`config.mk`:
```
export PLATFORM = ihp-sg13g2
export DESIGN_NAME = mc_control
export DESIGN_NICKNAME = d
export VERILOG_FILES = /design/src/rtl/mc_control.sv
export SDC_FILE = /design/constraint.sdc
export NUM_CORES = 1
export LEC_CHECK = 0
export BUFFER_PORTS_ARGS = -buffer_cell sg13g2_buf_2
export CORE_UTILIZATION = 30
export CTS_BUF_LIST = sg13g2_buf_8
export DETAILED_ROUTE_END_ITERATION = 8
export PLACE_DENSITY_LB_ADDON = 0.2
export SYNTH_ARGS = -nofsm -noshare
export SYNTH_HDL_FRONTEND = slang
export SYNTH_SLANG_ARGS = --single-unit
```
`constraint.sdc`:
```
create_clock -name clk -period 4.3 [get_ports clk]
set_clock_uncertainty 0.2 [all_clocks]
set_input_delay 0.215 -clock clk [delete_from_list [all_inputs] [get_ports clk]]
set_output_delay 0.215 -clock clk [all_outputs]
set_load 0.02 [all_outputs]
```
`src/rtl/mc_control.sv`:
```
// mc_control: control unit for a multicycle MIPS datapath.
// A Moore FSM steps each instruction through fetch, decode, execute, memory
// and writeback, and drives the shared-datapath muxes and enables.
// Supported instructions: R-type, lw, sw, beq, bne, addi and j.
//
// Optional feature, selected by the macro MC_ILLEGAL_TRAP_EN:
//   defined   - an unknown opcode parks the FSM in TRAP and sets the sticky
//               illegal flag; only reset leaves TRAP.
//   undefined - an unknown opcode retires as a two-cycle NOP and illegal is
//               tied to 0.
//
// Ports:
//   clk, rst_n        clock (rising edge) and async active-low reset
//   start             leaves IDLE and begins fetching
//   opcode            instruction bits [31:26], sampled in DECODE
//   mem_ready         memory completes the current read or write this cycle
//   alu_zero          ALU zero flag
//   pc_en ... pc_source  datapath controls
//   instr_done        pulse in the last cycle of each instruction
//   instr_count       retired-instruction count (wraps)
//   illegal           sticky illegal-opcode flag
module mc_control #(
    parameter int          CNT_W    = 32,
    parameter logic [5:0]  OP_RTYPE = 6'h00,
    parameter logic [5:0]  OP_LW    = 6'h23,
    parameter logic [5:0]  OP_SW    = 6'h2B,
    parameter logic [5:0]  OP_BEQ   = 6'h04,
    parameter logic [5:0]  OP_BNE   = 6'h05,
    parameter logic [5:0]  OP_ADDI  = 6'h08,
    parameter logic [5:0]  OP_J     = 6'h02
) (
    input  logic             clk,
    input  logic             rst_n,
    input  logic             start,
    input  logic [5:0]       opcode,
    input  logic             mem_ready,
    input  logic             alu_zero,
    output logic             pc_en,
    output logic             iord,
    output logic             mem_read,
    output logic             mem_write,
    output logic             ir_write,
    output logic             reg_write,
    output logic             reg_dst,
    output logic             mem_to_reg,
    output logic             alu_src_a,
    output logic [1:0]       alu_src_b,
    output logic [1:0]       alu_op,
    output logic [1:0]       pc_source,
    output logic             instr_done,
    output logic [CNT_W-1:0] instr_count,
    output logic             illegal
);

    localparam logic [3:0] S_IDLE   = 4'd0;
    localparam logic [3:0] S_FETCH  = 4'd1;
    localparam logic [3:0] S_DECODE = 4'd2;
    localparam logic [3:0] S_MEMADR = 4'd3;
    localparam logic [3:0] S_MEMRD  = 4'd4;
    localparam logic [3:0] S_MEMWB  = 4'd5;
    localparam logic [3:0] S_MEMWR  = 4'd6;
    localparam logic [3:0] S_RTEX   = 4'd7;
    localparam logic [3:0] S_RTWB   = 4'd8;
    localparam logic [3:0] S_ADDIWB = 4'd9;
    localparam logic [3:0] S_BRANCH = 4'd10;
    localparam logic [3:0] S_JUMP   = 4'd11;
`ifdef MC_ILLEGAL_TRAP_EN
    localparam logic [3:0] S_TRAP   = 4'd12;
`endif

    logic [3:0]       state_r;
    logic [3:0]       next_s;
    logic [5:0]       op_r;
    logic [CNT_W-1:0] count_r;
    logic             pc_write_s;
    logic             pc_write_cond_s;
    logic             branch_ne_s;
    logic             done_s;

    // Next-state and Moore output decode; unlisted controls stay 0.
    always_comb begin
        next_s          = state_r;
        pc_write_s      = 1'b0;
        pc_write_cond_s = 1'b0;
        iord            = 1'b0;
        mem_read        = 1'b0;
        mem_write       = 1'b0;
        ir_write        = 1'b0;
        reg_write       = 1'b0;
        reg_dst         = 1'b0;
        mem_to_reg      = 1'b0;
        alu_src_a       = 1'b0;
        alu_src_b       = 2'b00;
        alu_op          = 2'b00;
        pc_source       = 2'b00;
        done_s          = 1'b0;
        case (state_r)
            S_IDLE: begin
                if (start) begin
                    next_s = S_FETCH;
                end else begin
                    next_s = S_IDLE;
                end
            end
            S_FETCH: begin
                // PC+4 is computed every cycle but only committed with the IR.
                mem_read   = 1'b1;
                alu_src_b  = 2'b01;
                ir_write   = mem_ready;
                pc_write_s = mem_ready;
                if (mem_ready) begin
                    next_s = S_DECODE;
                end else begin
                    next_s = S_FETCH;
                end
            end
            S_DECODE: begin
                // Branch target is precomputed into ALUOut here.
                alu_src_b = 2'b11;
                case (opcode)
                    OP_LW, OP_SW, OP_ADDI: next_s = S_MEMADR;
                    OP_RTYPE:              next_s = S_RTEX;
                    OP_BEQ, OP_BNE:        next_s = S_BRANCH;
                    OP_J:                  next_s = S_JUMP;
                    default: begin
`ifdef MC_ILLEGAL_TRAP_EN
                        next_s = S_TRAP;
`else
                        next_s = S_FETCH;
                        done_s = 1'b1;
`endif
                    end
                endcase
            end
            S_MEMADR: begin
                alu_src_a = 1'b1;
                alu_src_b = 2'b10;
                case (op_r)
                    OP_LW:   next_s = S_MEMRD;
                    OP_SW:   next_s = S_MEMWR;
                    default: next_s = S_ADDIWB;
                endcase
            end
            S_MEMRD: begin
                mem_read = 1'b1;
                iord     = 1'b1;
                if (mem_ready) begin
                    next_s = S_MEMWB;
                end else begin
                    next_s = S_MEMRD;
                end
            end
            S_MEMWB: begin
                reg_write  = 1'b1;
                mem_to_reg = 1'b1;
                done_s     = 1'b1;
                next_s     = S_FETCH;
            end
            S_MEMWR: begin
                mem_write = 1'b1;
                iord      = 1'b1;
                if (mem_ready) begin
                    next_s = S_FETCH;
                    done_s = 1'b1;
                end else begin
                    next_s = S_MEMWR;
                end
            end
            S_RTEX: begin
                alu_src_a = 1'b1;
                alu_op    = 2'b10;
                next_s    = S_RTWB;
            end
            S_RTWB: begin
                reg_write = 1'b1;
                reg_dst   = 1'b1;
                done_s    = 1'b1;
                next_s    = S_FETCH;
            end
            S_ADDIWB: begin
                reg_write = 1'b1;
                done_s    = 1'b1;
                next_s    = S_FETCH;
            end
            S_BRANCH: begin
                alu_src_a       = 1'b1;
                alu_op          = 2'b01;
                pc_source       = 2'b01;
                pc_write_cond_s = 1'b1;
                done_s          = 1'b1;
                next_s          = S_FETCH;
            end
            S_JUMP: begin
                pc_write_s = 1'b1;
                pc_source  = 2'b10;
                done_s     = 1'b1;
                next_s     = S_FETCH;
            end
`ifdef MC_ILLEGAL_TRAP_EN
            S_TRAP: begin
                next_s = S_TRAP;
            end
`endif
            default: begin
                next_s = S_IDLE;
            end
        endcase
    end

    // bne inverts the sense of the zero flag for the conditional PC write.
    assign branch_ne_s = (op_r == OP_BNE);
    assign pc_en       = pc_write_s | (pc_write_cond_s & (alu_zero ^ branch_ne_s));
    assign instr_done  = done_s;
    assign instr_count = count_r;

    // State register.
    always_ff @(posedge clk or negedge rst_n) begin
        if (!rst_n) begin
            state_r <= S_IDLE;
        end else begin
            state_r <= next_s;
        end
    end

    // Opcode latch; later states decode the copy taken in DECODE.
    always_ff @(posedge clk or negedge rst_n) begin
        if (!rst_n) begin
            op_r <= 6'h00;
        end else if (state_r == S_DECODE) begin
            op_r <= opcode;
        end
    end

    // Retired-instruction counter, wraps silently.
    always_ff @(posedge clk or negedge rst_n) begin
        if (!rst_n) begin
            count_r <= {CNT_W{1'b0}};
        end else if (done_s) begin
            count_r <= count_r + {{(CNT_W-1){1'b0}}, 1'b1};
        end
    end

`ifdef MC_ILLEGAL_TRAP_EN
    logic illegal_r;

    // Sticky illegal flag, raised together with entry into TRAP.
    always_ff @(posedge clk or negedge rst_n) begin
        if (!rst_n) begin
            illegal_r <= 1'b0;
        end else if (next_s == S_TRAP) begin
            illegal_r <= 1'b1;
        end
    end

    assign illegal = illegal_r;
`else
    assign illegal = 1'b0;
`endif

endmodule

```
==> results.py, run 1 <==
metrics = {
    "synthesis": {
        "postSynthCellCount": 230,
        "synth.top_cell.area_share_pct": 50.27,
        "syn_nets": 241,
        "synth_sequential_area_ratio_pct": 50.27,
        "ys_top_cells_by_area": "sg13g2_dfrbpq_1 (50%), sg13g2_xnor2_1 (11%), sg13g2_nor2_1 (3.9%), sg13g2_nand4_1 (3.7%), sg13g2_mux2_1 (3.5%)",
        "netlist_area_um2": 4093,
        "postSynth.topFlopCell": "sg13g2_dfrbpq_1",
        "number_of_synthesis_warnings": 1,
        "post-synth-top-area-cell": "sg13g2_dfrbpq_1",
        "synth.lib_cells_used.distinct": 32,
        "synth-seq-cells": 42,
        "synth.avg_cell_area_um2": 17.80,
    },
    "placement": {
        "gpl.final_weighted_congestion": 0.4954,
        "hpwl_mm": 6.199,
        "portBuffers": 58,
        "place.detailed.instances": 293,
    },
    "clock_network": {
        "tritoncts.num_buffers": 9,
        "cts.repair.resized": 0,
        "cts_max_path_buffers": 2,
        "maximum_level_of_the_cts_h_tree": 3,
        "clkSlewWorstSetupHoldPaths_ns": 0.03,
        "cts.root.buffer_cell": "sg13g2_buf_8",
        "hold_buffers": 0,
        "cts_num_sinks": 42,
        "cts.repair_timing.setup_buffer_count": 0,
        "cts_tree": "built",
        "worst_skew_pair.late_latency_ns": 0.17,
    },
    "floorplanning": {
        "placement_rows": 30,
        "boundaryPins": 60,
        "fp.dieArea_um2": 23050,
        "n_tap_cell": 0,
        "die_h_um": 151.8,
        "starting_density_of_the_core_pct": 31.07,
        "core-area_um2": 13170,
        "fp.dieW_um": 151.8,
    },
    "setup_path": {
        "timing.critical_path.required_ns": 4.15,
        "arrival_ns": 1.88,
        "end_kind": "register",
        "setup.worst_path.class": "register to register",
        "critical_path_peak_fanout": 8,
        "timing.reg2reg.setup_slack_ns": 2.27,
        "worstSetupStartpointType": "register",
    },
    "sta": {
        "number_of_max_fanout_violations_in_the_final_report": 0,
        "timing.final.max_slew_violations": 0,
        "finalSetupViolCount": 0,
        "post-route-period-util_pct": 47.28,
        "max_freq_ghz": 0.4919,
        "finalCriticalPeriod_ns": 2.033,
        "max_slew_margin_pct": 88.41,
        "worst_slew_pin_slew_ns": 0.2906,
        "final-hold-violation-count": 0,
        "fin_setup_tns_ns": 0,
        "grt_setup_unrepaired": "no",
    },
    "routing": {
        "vias": 1760,
        "routed_wire_length_per_instance_um": 25.62,
        "metal2_length_mm": 4.430,
        "vias_per_cell": 5.714,
        "metal4_wirelength_um": 44,
        "wl_metal3_mm": 3.417,
        "drt_iter0_markers": 94,
        "wirelength_mm": 7.892,
        "postRouteAntennaNets": 0,
        "remaining_drcs": 0,
        "detailed_routing_iteration_count_for_the_pre_antenna_repair_pass": 4,
    },
    "flow_run": {
        "drv.max_cap_violation_count": 0,
    },
    "global_routing": {
        "grt_antenna_before_repair": 0,
        "largest_net_degree_at_the_start_of_global_routing": 9,
        "grt-ovfl-total": 0,
        "first_global_vias": 1871,
        "grt_util_all_layers_pct": 4.864,
        "grt_first_pass_wirelength_mm": 12.67,
    },
    "layout": {
        "fin_nets": 315,
        "layout-area-overhead-vs-synth_pct": 18.26,
        "final_cell_mix": "sg13g2_buf_2 (58), sg13g2_dfrbpq_1 (42), sg13g2_xnor2_1 (30), sg13g2_nor2_1 (22), sg13g2_buf_1 (17)",
        "drive_gt1_share_pct": 22.73,
        "instances_no_fill": 308,
        "antenna_cells_inserted": 0,
        "commonest_non_fill_non_tap_cell_in_the_layout": "sg13g2_buf_2",
    },
    "power": {
        "ir_worst_vdd_uv": 2560,
        "p_leak_nw": 541.6,
        "power_per_cell_area_nw_per_um2": 250.0,
    },
    "min_path": {
        "hold_path.class": "input pin to register",
    },
    "outcome": {
        "run_status": "finished, final reports clean",
    },
}
-- area by class of cell --
type | count | area, um2
tie cells | 1 | 7.258
fillers | 857 | 8332
repair buffers | 75 | 649.6
inverters | 5 | 27.22
clock inverters | 6 | 32.66
clock buffers | 9 | 212.3
multi-input cells | 170 | 1854
flip-flops and latches | 42 | 2058
-- layer usage --
| metal | up-vias | GRT usage, % | share of wire [%] |
|---|---|---|---|
| Metal5 | - | 0 | 0 |
| Metal1 | 976 | - | - |
| Metal2 | 772 | 12.59 | 56 |
| Metal3 | 12 | 7.486 | 43 |
| Metal4 | 0 | 0 | 0.56 |
-- power by group --
part / switching, W / internal [W]
Combinational: 0.000162 / 0.000122
Sequential: 0.0000392 / 0.000624
Clock: 0.000105 / 0.000158
Total: 0.000306 / 0.000904
-- state kept, by name (all words and copies together), names as in the netlist --
register,flops
instr_count,32
op_r,6
state_r,4
-- through the flow --
step	total power (W)	worst slack (ns)	hold slack (ns)	utilization (%)	instance area [um2]
2_1_floorplan	0.0008748	2.813	0.09681	-	4093
3_3_place_gp	0.0009585	2.320	0.07044	34.89	4596
3_5_place_dp	0.0009581	2.262	0.07015	34.89	4596
4_1_cts	0.001225	2.246	0.04255	36.75	4841
5_1_grt	0.001278	2.033	0.03791	36.75	4841
6_report	0.001210	2.267	0.05169	36.75	4841
-- cells by family (layout without fill, tap and decap cells) --
| group | after synthesis | in the layout | share of synthesized area, % |
|---|---|---|---|
| simple gates | 108 | 108 | 24.82 |
| flops | 42 | 42 | 50.27 |
| xor+xnor | 34 | 34 | 12.06 |
| compound gates | 20 | 20 | 4.874 |
| buf+inv | 17 | 95 | 4.255 |
| mux | 8 | 8 | 3.546 |
| other cells | 1 | 1 | 0.1773 |
-- synth_stat cells (3+ instances only) --
cell and instances:
sg13g2_xor2_1 4, sg13g2_nor2_1 22, sg13g2_and2_1 7, sg13g2_or2_1 3
sg13g2_nand2_1 14, sg13g2_nand4_1 14, sg13g2_mux2_1 8, sg13g2_o21ai_1 8
sg13g2_a21oi_1 7, sg13g2_inv_1 5, sg13g2_xnor2_1 30, sg13g2_nor2b_1 5
sg13g2_and3_1 8, sg13g2_nor3_1 3, sg13g2_nand2b_1 7, sg13g2_buf_1 6
sg13g2_buf_8 3, sg13g2_nand3_1 14, sg13g2_and4_1 5, sg13g2_dfrbpq_1 42
-- final timing paths --
kind | cells after the start | to | from
worst max-delay path | 9 | instr_count[4] | state_r[3]
worst min-delay path | 2 | op_r[3] | opcode[3]
worst max register to register | 9 | instr_count[4] | state_r[3]
worst min register to register | 1 | instr_count[31] | instr_count[31]
max in group asynchronous | 3 | instr_count[19] | rst_n
min in group asynchronous | 1 | op_r[3] | rst_n
-- critical path, cell delays in order (launching register included) --
cell	delay [ns]
sg13g2_dfrbpq_1	0.22
sg13g2_or2_1	0.17
sg13g2_nor2_2	0.18
sg13g2_nand3_1	0.17
sg13g2_a21oi_2	0.18
sg13g2_buf_1	0.19
sg13g2_buf_1	0.18
sg13g2_buf_1	0.15
sg13g2_and4_1	0.18
sg13g2_xor2_1	0.10
Power figures use the tool's default switching activity.
==> run 2: changes to the inputs <==
==> constraint.sdc (replaced) <==
create_clock -name clk -period 1.8 [get_ports clk]
set_clock_uncertainty 0.2 [all_clocks]
set_input_delay 0.09 -clock clk [delete_from_list [all_inputs] [get_ports clk]]
set_output_delay 0.09 -clock clk [all_outputs]
set_load 0.02 [all_outputs]
==> run 2 against run 1 <==
Against the previous run:
- clock power rose by 140%
- critical endpoint is now instr_count[21]
- sequential share of layout area down 1.6 points
- highest routed layer unchanged
- sequential power rose by 140%
- cell count grew 4.9%
- setup slack got worse by 2.2 ns
- flip-flop and latch count unchanged
- wire length grew 0.63%
- utilization is 1.4 points higher
==> results.py, run 2 (same netlist as run 1, synthesis figures left out) <==
metrics = {
    "outcome": {
        "run_status": "finished, final reports clean",
    },
    "routing": {
        "vias": 1813,
        "vias_per_cell": 5.613,
        "drt_iter0_markers": 119,
        "detailed_routing_iteration_count_for_the_pre_antenna_repair_pass": 4,
        "wirelength_mm": 7.942,
        "routed_wire_length_per_instance_um": 24.59,
        "remaining_drcs": 0,
        "postRouteAntennaNets": 0,
    },
    "sta": {
        "grt_setup_unrepaired": "no",
        "timing.final.max_slew_violations": 0,
        "final-hold-violation-count": 0,
        "post-route-period-util_pct": 93.81,
        "worst_slew_pin_slew_ns": 0.3012,
        "max_freq_ghz": 0.5922,
        "finalSetupViolCount": 0,
        "max_slew_margin_pct": 87.99,
        "fin_setup_tns_ns": 0,
        "number_of_max_fanout_violations_in_the_final_report": 0,
        "finalCriticalPeriod_ns": 1.689,
        "finalHoldWorstSlack_ns": 0.05754,
    },
    "layout": {
        "drive_gt1_share_pct": 22.29,
        "final_cell_mix": "sg13g2_buf_2 (59), sg13g2_dfrbpq_1 (42), sg13g2_xnor2_1 (30), sg13g2_nor2_1 (22), sg13g2_buf_1 (22)",
        "layout-area-overhead-vs-synth_pct": 22.92,
        "largest_register_ff_count": 32,
        "commonest_non_fill_non_tap_cell_in_the_layout": "sg13g2_buf_2",
        "antenna_cells_inserted": 0,
        "fin_nets": 330,
    },
    "setup_path": {
        "timing.reg2reg.worst_path_depth": 8,
        "worstSetupStartpointType": "input pin",
        "end_kind": "register",
        "critical_path_peak_fanout": 8,
        "timing.critical_path.required_ns": 1.65,
        "arrival_ns": 1.54,
        "setup.worst_path.class": "input pin to register",
    },
    "clock_network": {
        "cts.root.buffer_cell": "sg13g2_buf_8",
        "cts_tree": "built",
        "tritoncts.num_buffers": 9,
        "cts.repair.resized": 0,
        "cts.repair_timing.setup_buffer_count": 0,
        "hold_buffers": 8,
        "maximum_level_of_the_cts_h_tree": 3,
        "worst_skew_pair.late_latency_ns": 0.17,
        "cts_num_sinks": 42,
        "cts_max_path_buffers": 2,
        "clkSlewWorstSetupHoldPaths_ns": 0.03,
    },
    "floorplanning": {
        "die_h_um": 151.8,
        "placement_rows": 30,
        "n_tap_cell": 0,
        "core-area_um2": 13170,
        "boundaryPins": 60,
        "starting_density_of_the_core_pct": 31.07,
        "fp.dieW_um": 151.8,
        "fp.dieArea_um2": 23050,
    },
    "global_routing": {
        "largest_net_degree_at_the_start_of_global_routing": 9,
        "first_global_vias": 1946,
        "grt_util_all_layers_pct": 4.877,
        "grt_first_pass_wirelength_mm": 12.80,
        "grt_antenna_before_repair": 0,
        "grt-ovfl-total": 0,
    },
    "placement": {
        "portBuffers": 58,
        "gpl.final_weighted_congestion": 0.4933,
        "hpwl_mm": 6.257,
    },
    "power": {
        "power_per_cell_area_nw_per_um2": 583.0,
        "p_leak_nw": 531.3,
        "ir_worst_vdd_uv": 3457,
    },
    "min_path": {
        "timing.hold.worst_path_depth": 4,
        "hold_path.class": "input pin to register",
    },
    "flow_run": {
        "drv.max_cap_violation_count": 0,
    },
}
## run 2: power by group
group | switching, W | total, W | internal, W
Clock | 0.000243 | 0.000621 | 0.000377
Combinational | 0.000417 | 0.000742 | 0.000324
Sequential | 0.0000809 | 0.00157 | 0.00149
Total | 0.000742 | 0.00293 | 0.00219
## run 2: final timing paths
check	startpoint	endpoint	slack [ns]
max	opcode[2]	instr_count[21]	0.11
min	mem_ready	state_r[2]	0.06
max reg2reg	state_r[1]	instr_count[21]	0.24
min reg2reg	instr_count[31]	instr_count[31]	0.08
max in group asynchronous	rst_n	instr_count[22]	0.53
min in group asynchronous	rst_n	op_r[4]	0.34
## run 2: area by class of cell
type	count	area, um2
tie	1	7.258
timing repair buffer	90	840.1
multi-input combinational	170	1854
sequential	42	2058
inverter	5	27.22
clock buffer	9	212.3
fill	855	8141
clock inverter	6	32.66
## run 2: critical path, cell delays in order
cell,delay [ns]
sg13g2_dlygate4sd3_1,0.38
sg13g2_buf_2,0.10
sg13g2_nor2b_1,0.09
sg13g2_a22oi_1,0.12
sg13g2_nand3_1,0.15
sg13g2_a21oi_2,0.11
sg13g2_buf_4,0.12
sg13g2_buf_2,0.12
sg13g2_nand4_1,0.14
sg13g2_xnor2_1,0.11
## run 2: stage by stage
step                total power (W)  setup WS, ns  cells  area (um2)  util (%)
floorplan                  0.002090        0.3134    230        4093         -
CTS                        0.002966        0.1246    323        5031     38.20
global route               0.003096      0.002835    323        5031     38.20
detailed placement         0.002324        0.2512    300        4656     35.34
finish                     0.002934        0.1114    323        5031     38.20
global placement           0.002321        0.2813    300        4656     35.34
## run 2: per-layer routing
metal   track usage (%)  routed length, um
Metal2            12.47               4553
Metal3            7.620               3341
Metal4                0                 47
Metal5                0                  0
==> run 3: changes to the inputs <==
==> constraint.sdc (replaced) <==
create_clock -name clk -period 1.75 [get_ports clk]
set_clock_uncertainty 0.2 [all_clocks]
set_input_delay 0.0875 -clock clk [delete_from_list [all_inputs] [get_ports clk]]
set_output_delay 0.0875 -clock clk [all_outputs]
set_load 0.02 [all_outputs]
==> run 3 against run 2 <==
Against the previous run:
- via count increased by 0.28%
- sequential power increased by 3%
- flip-flop and latch count unchanged
- cell area increased by 0.22%
- largest cell class unchanged
==> results.py, run 3 (same netlist as run 1, synthesis figures left out) <==
metrics = {
    "global_routing": {
        "grt_util_all_layers_pct": 4.868,
        "grt-ovfl-total": 0,
        "largest_net_degree_at_the_start_of_global_routing": 9,
        "grt_antenna_before_repair": 0,
        "first_global_vias": 1897,
        "grt_first_pass_wirelength_mm": 12.69,
    },
    "setup_path": {
        "path_cells": "dlygate4sd3_1, buf_2, nor2b_1, a22oi_1, nand3_1, a21oi_2, buf_1, and4_1, xor2_1",
        "critical-path-max-stage-delay_ns": 0.37,
        "end_kind": "register",
        "worstSetupStartpointType": "input pin",
        "arrival_ns": 1.50,
        "critical_path_peak_fanout": 8,
        "timing.critical_path.required_ns": 1.60,
        "setup.worst_path.class": "input pin to register",
        "critical-path-slowest-cell": "sg13g2_dlygate4sd3_1",
    },
    "floorplanning": {
        "fp.dieW_um": 151.8,
        "placement_rows": 30,
        "boundaryPins": 60,
        "starting_density_of_the_core_pct": 31.07,
        "n_tap_cell": 0,
        "core-area_um2": 13170,
        "fp.dieArea_um2": 23050,
        "die_h_um": 151.8,
    },
    "layout": {
        "final_cell_mix": "sg13g2_buf_2 (60), sg13g2_dfrbpq_1 (42), sg13g2_xnor2_1 (30), sg13g2_nor2_1 (22), sg13g2_buf_1 (21)",
        "fin_nets": 330,
        "drive_gt1_share_pct": 22.60,
        "layout-area-overhead-vs-synth_pct": 23.18,
        "commonest_non_fill_non_tap_cell_in_the_layout": "sg13g2_buf_2",
        "largest_register_ff_count": 32,
        "antenna_cells_inserted": 0,
    },
    "clock_network": {
        "cts_max_path_buffers": 2,
        "cts.repair.resized": 0,
        "cts.root.buffer_cell": "sg13g2_buf_8",
        "tritoncts.num_buffers": 9,
        "cts_num_sinks": 42,
        "clkSlewWorstSetupHoldPaths_ns": 0.03,
        "cts_tree": "built",
        "maximum_level_of_the_cts_h_tree": 3,
        "worst_skew_pair.late_latency_ns": 0.17,
        "cts.repair_timing.setup_buffer_count": 0,
    },
    "routing": {
        "routed_wire_length_per_instance_um": 24.82,
        "vias": 1818,
        "detailed_routing_iteration_count_for_the_pre_antenna_repair_pass": 4,
        "vias_per_cell": 5.628,
        "remaining_drcs": 0,
        "wirelength_mm": 8.017,
        "drt_iter0_markers": 119,
        "postRouteAntennaNets": 0,
    },
    "sta": {
        "number_of_max_fanout_violations_in_the_final_report": 0,
        "finalHoldWorstSlack_ns": 0.03338,
        "timing.final.max_slew_violations": 0,
        "max_slew_margin_pct": 87.81,
        "final-hold-violation-count": 0,
        "fin_setup_tns_ns": 0,
        "post-route-period-util_pct": 93.93,
        "max_freq_ghz": 0.6083,
        "finalSetupViolCount": 0,
        "grt_setup_unrepaired": "no",
        "worst_slew_pin_slew_ns": 0.3056,
        "finalCriticalPeriod_ns": 1.644,
    },
    "min_path": {
        "hold_path.class": "input pin to register",
    },
    "power": {
        "ir_worst_vdd_uv": 5128,
        "post-layout-total-power_w": 0.003035,
        "p_leak_nw": 531.4,
        "power_per_cell_area_nw_per_um2": 602.0,
    },
    "outcome": {
        "run_status": "finished, final reports clean",
    },
    "placement": {
        "gpl.final_weighted_congestion": 0.4932,
        "portBuffers": 58,
        "hpwl_mm": 6.204,
    },
    "flow_run": {
        "drv.max_cap_violation_count": 0,
    },
}
[run 3: critical path, delay by kind of cell]
family / cells / cell delay, ns
buffers and inverters: 3 / 0.65
AND/OR/NAND/NOR: 3 / 0.45
AO/OA/AOI/OAI: 2 / 0.23
XOR/XNOR: 1 / 0.10
[run 3: power by group]
| part | internal (W) | switching [W] |
|---|---|---|
| registers | 0.00153 | 0.0000846 |
| clock network | 0.000388 | 0.000262 |
| logic | 0.000343 | 0.000424 |
[run 3: layer usage]
layer   GRT usage [%]  routed length, um
Metal5              0                  0
Metal4              0                 51
Metal3          7.411               3348
Metal2          12.71               4616
[run 3: final timing paths]
kind / depth (start not counted) / slack (ns) / from / end
worst max-delay path: 9 / 0.11 / opcode[2] / instr_count[4]
worst min-delay path: 4 / 0.03 / mem_ready / state_r[2]
worst max register to register: 7 / 0.19 / state_r[1] / instr_count[4]
worst min register to register: 1 / 0.08 / instr_count[31] / instr_count[31]
max in group asynchronous: 4 / 0.56 / rst_n / instr_count[29]
min in group asynchronous: 2 / 0.33 / rst_n / op_r[4]
[run 3: stage by stage]
stage	area, um2	worst slack [ns]	utilization (%)	std cells
after floorplan	4093	0.2634	-	230
after global placement	4667	0.2413	35.43	300
after detailed placement	4667	0.2002	35.43	300
after CTS	5042	0.08691	38.28	323
after global routing	5042	0.006640	38.28	323
final	5042	0.1062	38.28	323
[run 3: what timing repair did]
action / CTS / global route
hold buffers: 8 / 0
endpoints found under the setup margin: 0 / 5
hold endpoints to repair: 15 / 0
[run 3: cell type report]
class	instances	area, um2
Multi-Input combinational cell	170	1854
Timing Repair Buffer	90	851.0
Clock buffer	9	212.3
Inverter	5	27.22
Fill cell	850	8130
Sequential cell	42	2058
Clock inverter	6	32.66
Tie cell	1	7.258
